### src/rtl/rhythm_pkg.sv
// Shared types and default timing constants for the rhythm-game judge path.
// The note scheduler uses the same window defaults.
package rhythm_pkg;

  typedef enum logic [1:0] {
    G_NONE    = 2'b00,
    G_PERFECT = 2'b01,
    G_GOOD    = 2'b10,
    G_MISS    = 2'b11
  } grade_t;

  typedef enum logic [1:0] {
    IDLE = 2'd0,
    OPEN = 2'd1,
    PEND = 2'd2
  } lane_state_t;

  localparam int DEF_LANES         = 4;
  localparam int DEF_WIN_W         = 4;
  localparam int DEF_PERFECT_TICKS = 2;
  localparam int DEF_GOOD_TICKS    = 6;

endpackage

### src/rtl/lane_window.sv
// One lane's hit window: opens on note arrival, grades the press (or a timeout
// as MISS), then holds the grade until the arbiter acknowledges it.
module lane_window
  import rhythm_pkg::*;
#(
  parameter int WIN_W         = DEF_WIN_W,
  parameter int PERFECT_TICKS = DEF_PERFECT_TICKS,
  parameter int GOOD_TICKS    = DEF_GOOD_TICKS
) (
  input  logic   clk,
  input  logic   reset,
  input  logic   tick,
  input  logic   note_arrive,
  input  logic   press,
  input  logic   grant_ack,
  output logic   pend,
  output grade_t grade
);

  localparam logic [WIN_W-1:0] PERF_AGE = WIN_W'(PERFECT_TICKS);
  localparam logic [WIN_W-1:0] LAST_AGE = WIN_W'(GOOD_TICKS - 1);

  lane_state_t      r_state;
  logic [WIN_W-1:0] r_age;
  grade_t           r_grade;

  always_ff @(posedge clk) begin
    if (reset) begin
      r_state <= IDLE;
      r_age   <= '0;
      r_grade <= G_NONE;
    end else begin
      case (r_state)
        IDLE: if (note_arrive) begin
          r_state <= OPEN;
          r_age   <= '0;
        end
        // press beats a same-cycle tick and is judged on the current age
        OPEN: if (press) begin
          r_state <= PEND;
          r_grade <= (r_age <= PERF_AGE) ? G_PERFECT : G_GOOD;
        end else if (tick) begin
          if (r_age == LAST_AGE) begin
            r_state <= PEND;
            r_grade <= G_MISS;
          end else begin
            r_age <= r_age + 1'b1;
          end
        end
        PEND: if (grant_ack) begin
          r_grade <= G_NONE;
          r_age   <= '0;
          r_state <= note_arrive ? OPEN : IDLE;
        end
        default: r_state <= IDLE;
      endcase
    end
  end

  assign pend  = (r_state == PEND);
  assign grade = r_grade;

endmodule

### src/rtl/lane_hit_judge.sv
// Per-lane timing judges feeding a locked round-robin arbiter onto a single
// valid/ready result port, plus the saturating combo counter.
module lane_hit_judge
  import rhythm_pkg::*;
#(
  parameter int LANES         = DEF_LANES,
  parameter int WIN_W         = DEF_WIN_W,
  parameter int PERFECT_TICKS = DEF_PERFECT_TICKS,
  parameter int GOOD_TICKS    = DEF_GOOD_TICKS
) (
  input  logic                     clk,
  input  logic                     reset,
  input  logic                     tick,
  input  logic [LANES-1:0]         note_arrive,
  input  logic [LANES-1:0]         press,
  output logic                     res_valid,
  input  logic                     res_ready,
  output logic [$clog2(LANES)-1:0] res_lane,
  output logic [1:0]               res_grade,
  output logic [7:0]               combo
);

  localparam int LW = $clog2(LANES);

  logic [LANES-1:0] w_pend;
  logic [LANES-1:0] w_ack;
  grade_t           w_grade [LANES];
  logic [LW-1:0]    r_ptr, r_lane, w_first, w_grant;
  logic             r_lock;
  logic [7:0]       r_combo;
  logic             w_any, w_hs;

  for (genvar g = 0; g < LANES; g++) begin : g_lane
    assign w_ack[g] = w_hs && (w_grant == LW'(g));
    lane_window #(
      .WIN_W        (WIN_W),
      .PERFECT_TICKS(PERFECT_TICKS),
      .GOOD_TICKS   (GOOD_TICKS)
    ) u_win (
      .clk        (clk),
      .reset      (reset),
      .tick       (tick),
      .note_arrive(note_arrive[g]),
      .press      (press[g]),
      .grant_ack  (w_ack[g]),
      .pend       (w_pend[g]),
      .grade      (w_grade[g])
    );
  end

  // Scan downward so the lowest offset from the pointer wins.
  always_comb begin
    int j;
    j       = 0;
    w_first = '0;
    for (int k = LANES - 1; k >= 0; k--) begin
      j = int'(r_ptr) + k;
      if (j >= LANES) j = j - LANES;
      if (w_pend[j]) w_first = LW'(j);
    end
  end

  assign w_any   = |w_pend;
  assign w_hs    = w_any & res_ready;
  assign w_grant = r_lock ? r_lane : w_first;

  always_ff @(posedge clk) begin
    if (reset) begin
      r_ptr   <= '0;
      r_lane  <= '0;
      r_lock  <= 1'b0;
      r_combo <= '0;
    end else if (w_hs) begin
      r_lock <= 1'b0;
      r_ptr  <= (w_grant == LW'(LANES - 1)) ? '0 : w_grant + 1'b1;
      if (w_grade[w_grant] == G_MISS) r_combo <= '0;
      else if (r_combo != 8'hFF)      r_combo <= r_combo + 8'd1;
    end else if (w_any) begin
      // stalled offer: freeze it so later PEND lanes cannot preempt
      r_lock <= 1'b1;
      r_lane <= w_grant;
    end
  end

  assign res_valid = w_any;
  assign res_lane  = w_any ? w_grant : '0;
  assign res_grade = w_any ? w_grade[w_grant] : G_NONE;
  assign combo     = r_combo;

endmodule

### config.mk
export PLATFORM = ihp-sg13g2
export DESIGN_NAME = lane_hit_judge
export DESIGN_NICKNAME = d
export VERILOG_FILES = /design/src/rtl/rhythm_pkg.sv /design/src/rtl/lane_window.sv /design/src/rtl/lane_hit_judge.sv
export SDC_FILE = /design/constraint.sdc
export NUM_CORES = 1
export LEC_CHECK = 0
export ABC_AREA = 1
export BUFFER_PORTS_ARGS = -buffer_cell sg13g2_buf_2
export CAP_MARGIN = 20
export CORE_MARGIN = 20
export CORE_UTILIZATION = 35
export DETAILED_ROUTE_END_ITERATION = 7
export GPL_TIMING_DRIVEN = 0
export PLACE_DENSITY = 0.56
export REMOVE_ABC_BUFFERS = 1
export SKIP_CTS_REPAIR_TIMING = 1
export SYNTH_ARGS = -nofsm -noshare
export SYNTH_HDL_FRONTEND = slang
export SYNTH_HIERARCHICAL = 1
export SYNTH_SLANG_ARGS = --single-unit
export TNS_END_PERCENT = 1
### constraint.sdc
create_clock -name clk -period 2.11 [get_ports clk]
set_input_delay 0.1055 -clock clk [delete_from_list [all_inputs] [get_ports clk]]
set_output_delay 0.1055 -clock clk [all_outputs]
set_load 0.1 [all_outputs]
After elaboration in Yosys (flattened, before gate mapping)
Index checks and enable logic that the tools add are counted.
{"block": "word_totals", "register_bits": 45, "latch_bits": 0, "ramBits": 0, "mem_bits_ro": 0, "word_cells": 229, "mem_count": 0}
{"block": "op_classes", "n_addsub": 13, "mul": 0, "div": 0, "magnitude_cmp": 13, "n_eq_ne": 45, "shifts": 0, "mux": 105, "n_bitwise": 3, "reduce_logical": 34}
{"cell": "$lt 32x4->1 const B", "n": 4}
{"cell": "$mux 32", "n": 4}
{"cell": "$mux 2", "n": 50}
{"cell": "$mux 4", "n": 20}
{"cell": "$pmux 4 s3", "n": 4}
{"cell": "$ne 2x2->1 const B", "n": 16}
{"cell": "$reduce_and 4->1", "n": 8}
{"cell": "$pmux 2 s3", "n": 4}
{"cell": "$reduce_and 6->1", "n": 4}
{"cell": "$add 4x1->4 const B", "n": 4}
{"cell": "$eq 4x3->1 const B", "n": 4}
{"cell": "$le 4x2->1 const B", "n": 4}
{"cell": "$mux 8", "n": 2}
{"cell": "$pmux 2 s2", "n": 4}
{"cell": "$eq 2x2->1 const B", "n": 7}
{"cell": "$ge 3x3->1 const B", "n": 4}
{"cell": "$mux 1", "n": 12}
{"cell": "$ne 3x2->1 const B", "n": 4}
{"cell": "$ne 3x3->1 const B", "n": 4}
{"cell": "$reduce_bool 3->1", "n": 4}
{"cell": "$sub 3x3->4 const B", "n": 3}
{"cell": "$eq 2x1->1 const B", "n": 5}
{"cell": "$logic_not 2->1", "n": 5}
{"cell": "$reduce_bool 2->1", "n": 5}
{"cell": "17 further kinds", "n": 28}

Depth between registers and ports, before layout
Gate-level depths: netlist of the first run.
{"block": "logic_depth", "depth_word": 18, "mapped_depth": 22, "ltp_nobuf": 22}

Hierarchy
Netlist of the first run, hierarchy kept.
{"module": "lane_window at g_lane[0].u_win ...", "n_inst": 3, "cells_per_inst": 77, "area_each_um2": 965.3}
{"module": "lane_hit_judge", "n_inst": 1, "cells_per_inst": 177, "area_each_um2": 2057.5}
{"module": "lane_window at g_lane[1].u_win", "n_inst": 1, "cells_per_inst": 78, "area_each_um2": 983.4}

Worst setup path after synthesis of the first run
No wires, ideal clock.
{"block": "synth_path", "kind": "register to register", "start": "register g_lane[0].u_win.r_state[1]", "end": "register g_lane[2].u_win.r_age[0]", "setup_time_ps": 120, "t_arrival_ps": 1879, "setup_slack_ps": 111, "stages_incl_launch_ff": 16, "cell_sequence": "dfrbpq_1 > inv_1 > nor2_1 > nor4_1 > inv_1 > nand2_1 > inv_1 > nand2_1 > nor2_1 > nand2_1 > nand2_1 > nand2_1 > nand2_2 > nand2_1 > nand2_1 > nor2_1"}
{"block": "synth_via", "word_cells_on_any_way": 24}
{"element": "start: declaration", "line_no": "lane_window.sv:23", "text": "lane_state_t r_state;"}
{"element": "start signal: assignment", "line_no": "lane_window.sv:53", "text": "r_state <= note_arrive ? OPEN : IDLE;"}
{"element": "$eq 2x2->1", "line_no": "lane_window.sv:60", "text": "assign pend = (r_state == PEND);"}
{"element": "net w_pend[0]", "line_no": "lane_hit_judge.sv:25", "text": "logic [LANES-1:0] w_pend;"}
{"element": "$reduce_or 4->1", "line_no": "lane_hit_judge.sv:63", "text": "assign w_any = |w_pend;"}
{"element": "net res_valid", "line_no": "lane_hit_judge.sv:16", "text": "output logic res_valid,"}
{"element": "$and 1x1->1", "line_no": "lane_hit_judge.sv:64", "text": "assign w_hs = w_any & res_ready;"}
{"element": "$logic_and 1x1->1", "line_no": "lane_hit_judge.sv:34", "text": "assign w_ack[g] = w_hs && (w_grant == LW'(g));"}
{"element": "net w_ack[2]", "line_no": "lane_hit_judge.sv:26", "text": "logic [LANES-1:0] w_ack;"}
{"element": "$ne 2x1->1 (no source line)"}
{"element": "$reduce_and 6->1 (no source line)"}
{"element": "end signal: assignment", "line_no": "lane_window.sv:47", "text": "r_age <= r_age + 1'b1;"}
{"element": "end: declaration", "line_no": "lane_window.sv:24", "text": "logic [WIN_W-1:0] r_age;"}
The timed path passes the listed nets, and every way through them passes these cells. The select of a mux whose other input is x is not followed.
A chain may end at the register's enable or synchronous reset.

Worst setup path after layout of the first run
{"block": "layout_path", "start": "register g_lane[2].u_win.r_state[1]", "end": "output port res_grade[0]"}
{"block": "layout_via", "elab_chain_len": 14, "word_cells_on_any_way": 24}
{"element": "start: declaration", "line_no": "lane_window.sv:23"}
{"element": "start signal: assignment", "line_no": "lane_window.sv:53"}
{"element": "$eq 2x2->1 *", "line_no": "lane_window.sv:60"}
{"element": "net w_pend[2]", "line_no": "lane_hit_judge.sv:25"}
{"element": "$bmux 1 s2", "line_no": "lane_hit_judge.sv:59", "text": "if (w_pend[j]) w_first = LW'(j);"}
{"element": "$mux 1 (implied by the code) (2 in series)", "line_no": "lane_hit_judge.sv:59"}
{"element": "$mux 2 (4 in series)", "line_no": "lane_hit_judge.sv:59"}
{"element": "$mux 2", "line_no": "lane_hit_judge.sv:65", "text": "assign w_grant = r_lock ? r_lane : w_first;"}
{"element": "$not 2->3 (implied by the code)", "line_no": "lane_hit_judge.sv:87", "text": "assign res_grade = w_any ? w_grade[w_grant] : G_NONE;"}
{"element": "$bmux 2 s2", "line_no": "lane_hit_judge.sv:87"}
{"element": "$mux 2 (implied by the code) (2 in series)", "line_no": "lane_hit_judge.sv:87"}
{"element": "$mux 2 *", "line_no": "lane_hit_judge.sv:87"}
{"element": "end: declaration", "line_no": "lane_hit_judge.sv:19", "text": "output logic [1:0] res_grade,"}
The timed path passes the listed nets; every way through them passes the cells marked *. The select of a mux whose other input is x is not followed.

==> results of run 1 <==
-- area by class of cell --
type	count	area (um^2)	area share
Clock buffer	9	130.6	0.01945
Clock inverter	3	16.33	0.002432
Inverter	64	388.3	0.05782
Multi-Input combinational cell	369	3279	0.4882
Sequential cell	45	2214	0.3296
Tie cell	45	326.6	0.04864
Timing Repair Buffer	39	361.1	0.05377
-- kinds of logic after synthesis --
| group | count (synthesis) | share of synthesized area |
|---|---|---|
| buf+inv | 67 | 0.07763 |
| compound gates | 54 | 0.08771 |
| xor+xnor | 3 | 0.007335 |
| flops | 45 | 0.3713 |
| simple gates | 312 | 0.4499 |
| other cells | 5 | 0.006112 |
-- placed cells by master (no fill, tap or decap), types with 2 or more instances in the layout --
cell,Yosys,final
a21oi_1,35,35
a21oi_2,5,5
buf_1,0,13
buf_2,0,22
buf_4,2,12
dfrbpq_1,45,40
dfrbpq_2,0,5
inv_1,53,55
inv_2,8,9
inv_4,2,2
nand2_1,110,106
nand2_2,26,30
nand2b_1,20,20
nand2b_2,3,3
nand3_1,44,44
nand3b_1,4,4
nor2_1,52,47
nor2_2,14,19
nor2b_1,22,22
nor3_1,12,12
nor3_2,4,4
o21ai_1,13,13
tiehi,5,45
xnor2_1,2,2
-- worst paths after layout --
kind	cells after the start	startpoint	end
setup reg to reg	20	g_lane[2].u_win/r_state[1]	combo[1]
setup / recovery	15	g_lane[2].u_win/r_state[1]	res_grade[0]
hold / removal	3	res_ready	r_lane[1]
hold reg to reg	2	g_lane[1].u_win/grade[1]	g_lane[1].u_win/grade[1]
-- worst max-delay path, delay by kind of cell (launching register included) --
family	cells	cell delay (ps)
compound gates	2	270
flops	1	240
simple gates	10	780
buf+inv	3	330
-- power groups by stage --
stage	clock (mW)	sequential [mW]	combinational, mW
final	0.370	1.35	0.965
after global routing	0.431	1.36	1.06
after CTS	0.394	1.35	0.936
after detailed placement	0	1.36	0.932
after global placement	0	1.37	0.910
after floorplan	0	1.45	0.649
-- registers in the layout, summed over array words and instances, names as in the netlist --
signal / cells
combo: 8
g_lane.u_win/grade: 8
g_lane.u_win/r_age: 16
g_lane.u_win/r_state: 8
r_lane: 2
r_lock: 1
r_ptr: 2
-- metal layers --
layer	up-vias	track usage	routed length, um
Metal1	1692	-	-
Metal2	1266	0.1233	5579
Metal3	20	0.08447	4757
Metal4	0	0	73
Metal5	-	0	0
-- through the flow --
stage / area (um^2) / total power, mW / instances / hold slack [ps]
after floorplan: 6153 / 2.094 / 523 / 155.4
after global placement: 6370 / 2.277 / 547 / 300.1
after detailed placement: 6414 / 2.294 / 553 / 298.2
after CTS: 6561 / 2.675 / 565 / 114.6
after global routing: 6715 / 2.850 / 574 / 123.7
final: 6715 / 2.685 / 574 / 129.2
-- cells in the mapped netlist --
cell type  count
inv_4          2
nand2b_2       3
nor2b_1       22
xor2_1         1
nand3b_1       4
a21o_1         1
inv_2          8
a21oi_2        5
nor3_1        12
buf_16         1
o21ai_1       13
nor2_2        14
buf_4          2
nor3_2         4
nand2_2       26
nand2b_1      20
inv_8          1
nor4_1         1
nand2_1      110
dfrbpq_1      45
nor2_1        52
xnor2_1        2
a21oi_1       35
inv_1         53
nand3_1       44
tiehi          5
==> results.json, run 1 <==
{
  "setup_tns_ps": 0,
  "syn_avg_cell_area_um2": 12.22,
  "grt_setup_unrepaired": "true",
  "wl_per_cell_um": 18.14,
  "dieArea_um2": 28980,
  "routed_wirelength_um": 10410,
  "pre_cts_slack_ps": -54.93,
  "netlist_area_um2": 5937,
  "seq_area_frac_synth": 0.3713,
  "post-route-drc-count": 0,
  "ios": 25,
  "place_congestion": 0.4704,
  "max_freq_mhz": 506.0,
  "switching_share": 0.3463,
  "status": "completed",
  "path_clk_slew_ps": 50,
  "path_common_cell": "nand2_1",
  "worst-path-max-fanout": 7,
  "n_tap_cell": 0,
  "synth_warnings": 7,
  "synth_area_leader_cell": "dfrbpq_1",
  "insertedDiodeCount": 0,
  "power_switching_mw": 0.9299,
  "grt_pass1_wl_um": 17010,
  "finalCriticalPeriod_ps": 1976,
  "synth.area.top_cells": "dfrbpq_1, nand2_1, nand3_1, nor2_1, a21oi_1",
  "crit_arrival_ps": 1870,
  "avgViaCountPerCell": 5.188,
  "min_path_type": "in2reg",
  "h-tree-depth": 3,
  "end_kind": "primary output",
  "ys_types": 26,
  "cts.path.max_buffers": 2,
  "ys_seq_elements": 45,
  "p_int_mw": 1.755,
  "cts_buffers": 9,
  "synthCells": 486,
  "ir_drop_v": 0.006898,
  "die_x_um": 170.2,
  "rows": 33,
  "clock_latency_ps": 240,
  "maxSlewViolCount": 0,
  "grt_pass1_vias": 3017,
  "via_count": 2978,
  "start_kind": "flip-flop",
  "grt_max_degree": 9,
  "crit_slowest_cell": "dfrbpq_2",
  "start_util": 0.3659,
  "nets": 585,
  "clockPowerShare": 0.138,
  "antenna_left": 0,
  "slowest_delay_ps": 240,
  "hpwl_um": 8103,
  "crit_chain": "inv_1, nor2_2, inv_1, nand2_1, nand2_1, nor2_1, nand3_1, nand2_1, nand2b_2, nand2_2, a21oi_2, nor3_1, nor2_2, a21oi_1, buf_4",
  "hold_viol": 0,
  "slew_headroom": 0.8834,
  "synth_top_area_frac": 0.3713,
  "cts_tree": "built",
  "fillers": 1105,
  "clock_sinks": 45,
  "area_growth_pct": 13.11,
  "die_h_um": 170.2,
  "p_comb_frac": 0.359,
  "antenna_found_initial": 0,
  "fin_crit_sh": 0.9365,
  "grt-ovfl-total": 0,
  "fin_util": 0.4138,
  "drt-pass1-iter-count": 4,
  "first_iter_violations": 114,
  "pwr-share-seq": 0.503,
  "r2r_slack_ps": 210,
  "drv_fanout": 0,
  "crit_required_ps": 2000,
  "coreArea_um2": 16230,
  "setup_viol": 0,
  "drive_above_1_share": 0.1986,
  "fin_ws_ps": 133.9,
  "root_buffer": "buf_4",
  "criticalPathCategory": "reg2out",
  "port_buffers": 24,
  "drv.max_cap_violation_count": 0,
  "power_density_nw_per_um2": 399.9,
  "grt_usage": 0.05086,
  "worstMarginPinSlew_ps": 292.2,
  "fin_skew_ps": 5.942,
  "p_leak_nw": 604.4
}
Note: power is estimated with default switching activity, not from simulation.
==> run 2, diff against run 1 <==
- BUFFER_PORTS_ARGS: -buffer_cell sg13g2_buf_2 -> -buffer_cell sg13g2_buf_1
==> run 2 against run 1 <==
  * Final cell count unchanged
  * Critical path depth is 2 lower
  * Wire length shrank 0.40%
  * Flip-flop and latch count unchanged
==> results.json, run 2 (synthesized netlist as in run 1, its figures left out) <==
{
  "insertedDiodeCount": 0,
  "rows": 33,
  "drv_fanout": 0,
  "maxSlewViolCount": 0,
  "root_buffer": "buf_4",
  "max_freq_mhz": 514.7,
  "area_growth_pct": 12.44,
  "place_congestion": 0.4705,
  "reg2reg_to": "combo[1]",
  "final_common_cell": "nand2_1",
  "clock_sinks": 45,
  "path_clk_slew_ps": 50,
  "worstMarginPinSlew_ps": 435.7,
  "reg2reg_depth": 20,
  "place_area_um2": 6370,
  "fillers": 1086,
  "port_buffers": 24,
  "hold_viol": 0,
  "power_density_nw_per_um2": 401.5,
  "r2r_slack_ps": 180,
  "drive_above_1_share": 0.1551,
  "largest_reg_flops": 16,
  "grt_pass1_vias": 3045,
  "routed_wirelength_um": 10370,
  "min_path_cells": 3,
  "grt_setup_unrepaired": "true",
  "post-route-drc-count": 0,
  "final_cell_mix": "nand2_1, inv_1, nor2_1, tiehi, nand3_1",
  "cts_buffers": 9,
  "n_tap_cell": 0,
  "coreArea_um2": 16230,
  "fin_skew_ps": 2.355,
  "fin_crit_sh": 0.9208,
  "wl_per_cell_um": 18.06,
  "grt_max_degree": 9,
  "slew_headroom": 0.8262,
  "regMostFlops": "g_lane.u_win/r_age",
  "antenna_left": 0,
  "criticalPathCategory": "reg2out",
  "cts.path.max_buffers": 2,
  "die_h_um": 170.2,
  "fin_ws_ps": 167.1,
  "antenna_found_initial": 0,
  "setup_viol": 0,
  "first_iter_violations": 112,
  "min_path_type": "in2reg",
  "final_cells": 574,
  "p_leak_nw": 610.8,
  "drv.max_cap_violation_count": 0,
  "via_count": 3007,
  "end_kind": "primary output",
  "crit_start": "g_lane[3].u_win/r_state[1]",
  "hpwl_um": 8036,
  "finalCriticalPeriod_ps": 1943,
  "die_x_um": 170.2,
  "nets": 585,
  "ir_drop_v": 0.005517,
  "hp-start": "res_ready",
  "worst-path-max-fanout": 7,
  "post-place-cells": 553,
  "h-tree-depth": 3,
  "drt-pass1-iter-count": 4,
  "grt-ovfl-total": 0,
  "pre_cts_slack_ps": -86.53,
  "fin_util": 0.4114,
  "ios": 25,
  "avgViaCountPerCell": 5.239,
  "grt_usage": 0.05055,
  "crit_arrival_ps": 1840,
  "cts_tree": "built",
  "start_kind": "flip-flop",
  "clock_latency_ps": 230,
  "status": "completed",
  "dieArea_um2": 28980,
  "min_to": "r_lane[1]",
  "r2r-start": "g_lane[3].u_win/r_state[1]",
  "finalPower_mw": 2.680,
  "crit_required_ps": 2000,
  "start_util": 0.3659,
  "post-route-cell-area_um2": 6675,
  "grt_pass1_wl_um": 17010
}
==> run 2: changes by cell type in the layout (fill, tap and decap cells not counted), moves of 3 or more <==
| cell | change |
|---|---|
| buf_2 | -22 |
| buf_1 | +22 |
| nand2_2 | -3 |
| nand2_1 | +3 |
==> run 2: worst max path at each step <==
stage	to	slack [ps]	depth (start not counted)
after detailed placement	combo[6]	-90	17
final	res_lane[1]	170	13
after global placement	combo[1]	-50	19
after floorplan	g_lane[2].u_win/r_age[0]	110	15
after CTS	res_grade[0]	-190	14
after global routing	res_grade[1]	-20	14
==> run 2: metrics by stage <==
| step | setup TNS (ps) | hold slack (ps) |
|---|---|---|
| 2_1_floorplan | 0 | 155.4 |
| 3_3_place_gp | -230.2 | 301.1 |
| 3_5_place_dp | -584.3 | 301.6 |
| 4_1_cts | -1128 | 125.6 |
| 5_1_grt | -80.90 | 144.6 |
| 6_report | 0 | 145.1 |
==> run 2: critical path, stage by stage (launching register included) <==
cell      delay, ps
dfrbpq_2        230
inv_1            70
nor2_2          110
nand2b_2        120
nand2_1          60
nor2_1           70
nand3_1          90
nand2_1          60
nand2b_2         50
nand2_2          30
a21oi_2         150
buf_1           110
nor2_1           90
buf_1           370
==> run 2: report_power, final <==
part           total (mW)  switching (mW)  internal [mW]
Clock               0.366           0.204          0.161
Combinational       0.964           0.663          0.301
Sequential           1.35          0.0603           1.29
Total                2.68           0.928           1.75
==> run 2: final cells by class <==
cell class | instances | area [um^2] | share of cell area
Clock inverter | 3 | 16.33 | 0.002446
Tie cell | 45 | 326.6 | 0.04893
Multi-Input combinational cell | 369 | 3270 | 0.4898
Clock buffer | 9 | 130.6 | 0.01957
Sequential cell | 45 | 2214 | 0.3316
Inverter | 64 | 388.3 | 0.05817
Timing Repair Buffer | 39 | 330.2 | 0.04947
==> run 2: routing by layer <==
layer	vias up	routed length, um	GRT usage
Metal3	26	4654	0.08556
Metal2	1288	5585	0.1205
Metal5	-	0	0
Metal4	0	128	0
Metal1	1693	-	-
==> run 3, diff against run 2 <==
- PLACE_DENSITY: 0.56 -> 0.57
- SYNTH_HIERARCHICAL: 1 -> not set
==> run 3 against run 2 <==
  * Sequential power fell by 3%
  * Wire length fell by 9.1%
  * Synthesized cell count fell by 18%
  * Clock skew rose by 3.0 ps
  * Maximum frequency rose by 10%
  * Design area fell by 13%
  * Synthesized area fell by 14%
  * Critical path depth fell by 2
  * Combinational power fell by 48%
  * Critical path type unchanged
  * Critical endpoint is now res_grade[1]
  * Largest power group unchanged
==> results.json, run 3 <==
{
  "final_common_cell": "nand2_1",
  "hold_viol": 0,
  "synth_area_leader_cell": "dfrbpq_1",
  "root_buffer": "buf_4",
  "status": "completed",
  "wl_per_cell_um": 19.63,
  "slowest_delay_ps": 360,
  "port_buffers": 24,
  "finalCriticalPeriod_ps": 1758,
  "finalPower_mw": 2.178,
  "crit_chain": "inv_2, nor2_2, nand2_1, nand2_1, a21oi_2, nand2_2, nand2_2, nor3_1, nor2_1, a21oi_1, buf_1",
  "drv.max_cap_violation_count": 0,
  "setup_viol": 0,
  "worstMarginPinSlew_ps": 429.6,
  "rows": 31,
  "power_density_nw_per_um2": 377.1,
  "crit_buf_inv": 2,
  "fin_skew_ps": 5.364,
  "start_util": 0.3627,
  "setup_tns_ps": 0,
  "synthTopCellsByCount": "nand2_1, inv_1, a21oi_1, dfrbpq_1, nor2_1",
  "maxSlewViolCount": 0,
  "via_count": 2631,
  "ys_seq_elements": 45,
  "synthCells": 397,
  "grt-ovfl-total": 0,
  "slew_headroom": 0.8287,
  "cp_top_family": "simple AND/OR/NAND/NOR gates",
  "syn_avg_cell_area_um2": 12.90,
  "synth_ff_type": "dfrbpq_1",
  "antenna_left": 0,
  "cts_buffers": 9,
  "clock_sinks": 45,
  "synth_warnings": 1,
  "post-route-drc-count": 0,
  "first_iter_violations": 142,
  "grt_pass1_vias": 2746,
  "grt_usage": 0.05276,
  "fin_crit_sh": 0.8334,
  "regArea_um2": 2205,
  "p_leak_nw": 527.1,
  "die_x_um": 161.0,
  "crit_arrival_ps": 1650,
  "coreArea_um2": 14120,
  "cts_tree": "built",
  "die_h_um": 161.0,
  "dieArea_um2": 25900,
  "avgViaCountPerCell": 5.481,
  "largest_reg_flops": 16,
  "grt_pass1_wl_um": 15780,
  "final_cell_mix": "nand2_1, inv_1, a21oi_1, dfrbpq_1, tiehi",
  "drv_fanout": 0,
  "hpwl_um": 7468,
  "crit_required_ps": 2000,
  "nets": 491,
  "start_kind": "flip-flop",
  "cts.path.max_buffers": 2,
  "area_growth_pct": 12.79,
  "drt-pass1-iter-count": 4,
  "seq_area_frac_synth": 0.4305,
  "regMostFlops": "g_lane.u_win.r_age",
  "grt_setup_unrepaired": "false",
  "max_freq_mhz": 568.7,
  "multi_input_area_um2": 2491,
  "grt_max_degree": 9,
  "synth_top_area_frac": 0.4305,
  "worst-path-max-fanout": 8,
  "criticalPathCategory": "reg2out",
  "ys_types": 28,
  "insertedDiodeCount": 0,
  "fillers": 941,
  "min_path_type": "in2reg",
  "clock_latency_ps": 230,
  "end_kind": "primary output",
  "synth.most_common_cell": "nand2_1",
  "synth.area.top_cells": "dfrbpq_1, nand2_1, a21oi_1, nand3_1, nor2_1",
  "antenna_found_initial": 0,
  "h-tree-depth": 3,
  "place_congestion": 0.4792,
  "ios": 25,
  "path_clk_slew_ps": 50,
  "drive_above_1_share": 0.09583,
  "crit_slowest_cell": "buf_1",
  "n_tap_cell": 0,
  "routed_wirelength_um": 9422,
  "netlist_area_um2": 5120,
  "ir_drop_v": 0.005773
}
==> run 3: cell count changes after synthesis, sizes merged, moves of 10 or more <==
cell | before | now
nand2b | 23 | 8
nor2 | 66 | 48
o21ai | 13 | 23
nand2 | 136 | 76
==> run 3: power breakdown <==
part | total, mW | internal (mW) | switching, mW
Combinational | 0.501 | 0.143 | 0.358
Sequential | 1.31 | 1.27 | 0.0475
Clock | 0.363 | 0.161 | 0.202
==> run 3: final timing paths <==
check	startpoint	end	slack, ps	cells past startpoint
min reg2reg	g_lane[3].u_win.grade[1]	g_lane[3].u_win.grade[1]	300	2
max reg2reg	r_ptr[1]	combo[4]	370	13
max	g_lane[0].u_win.r_state[1]	res_grade[1]	350	11
min	note_arrive[1]	g_lane[1].u_win.r_state[0]	60	3
==> run 3: kinds of logic (layout without fill, tap and decap cells) <==
group	Yosys count	in the layout	synth area share
buffers and inverters	68	107	0.08150
other	1	45	0.001417
DFF	45	45	0.4305
xor gates and xnor gates	1	1	0.002835
AOI/OAI and AO/OA	75	75	0.1371
and+or+nand+nor	207	207	0.3466
==> run 3: final cells by class <==
type | instances | area share
multi-input cells | 283 | 0.4314
flip-flops and latches | 45 | 0.3817
inverters | 63 | 0.06472
tie cells | 45 | 0.05655
repair buffers | 32 | 0.04021
clock buffers | 9 | 0.02262
clock inverters | 3 | 0.002828
==> run 3: through the flow <==
| step | instances | util | setup slack (ps) | instance area [um^2] | hold slack, ps |
|---|---|---|---|---|---|
| global route | 480 | 0.4091 | 135.0 | 5775 | 46.62 |
| finish | 480 | 0.4091 | 351.6 | 5775 | 64.37 |
| floorplan | 436 | - | 487.4 | 5396 | 158.2 |
| CTS | 480 | 0.4091 | 326.5 | 5775 | 59.71 |
| global placement | 460 | 0.3946 | 424.2 | 5570 | 285.5 |
| detailed placement | 468 | 0.3987 | 405.8 | 5628 | 283.9 |
==> run 3: layer usage <==
layer / track usage / wire length, um / part of all wire / vias up
Metal2: 0.1329 / 4858 / 0.52 / 1153
Metal4: 0 / 253 / 0.027 / 0
Metal5: 0 / 0 / 0 / -
Metal3: 0.08384 / 4311 / 0.46 / 32
Metal1: - / - / - / 1446
==> run 3: worst min-delay path, delay by kind of cell <==
family | cells | cell delay [ps]
AND/OR/NAND/NOR | 1 | 40
AO/OA/AOI/OAI | 1 | 60
buffers and inverters | 1 | 60
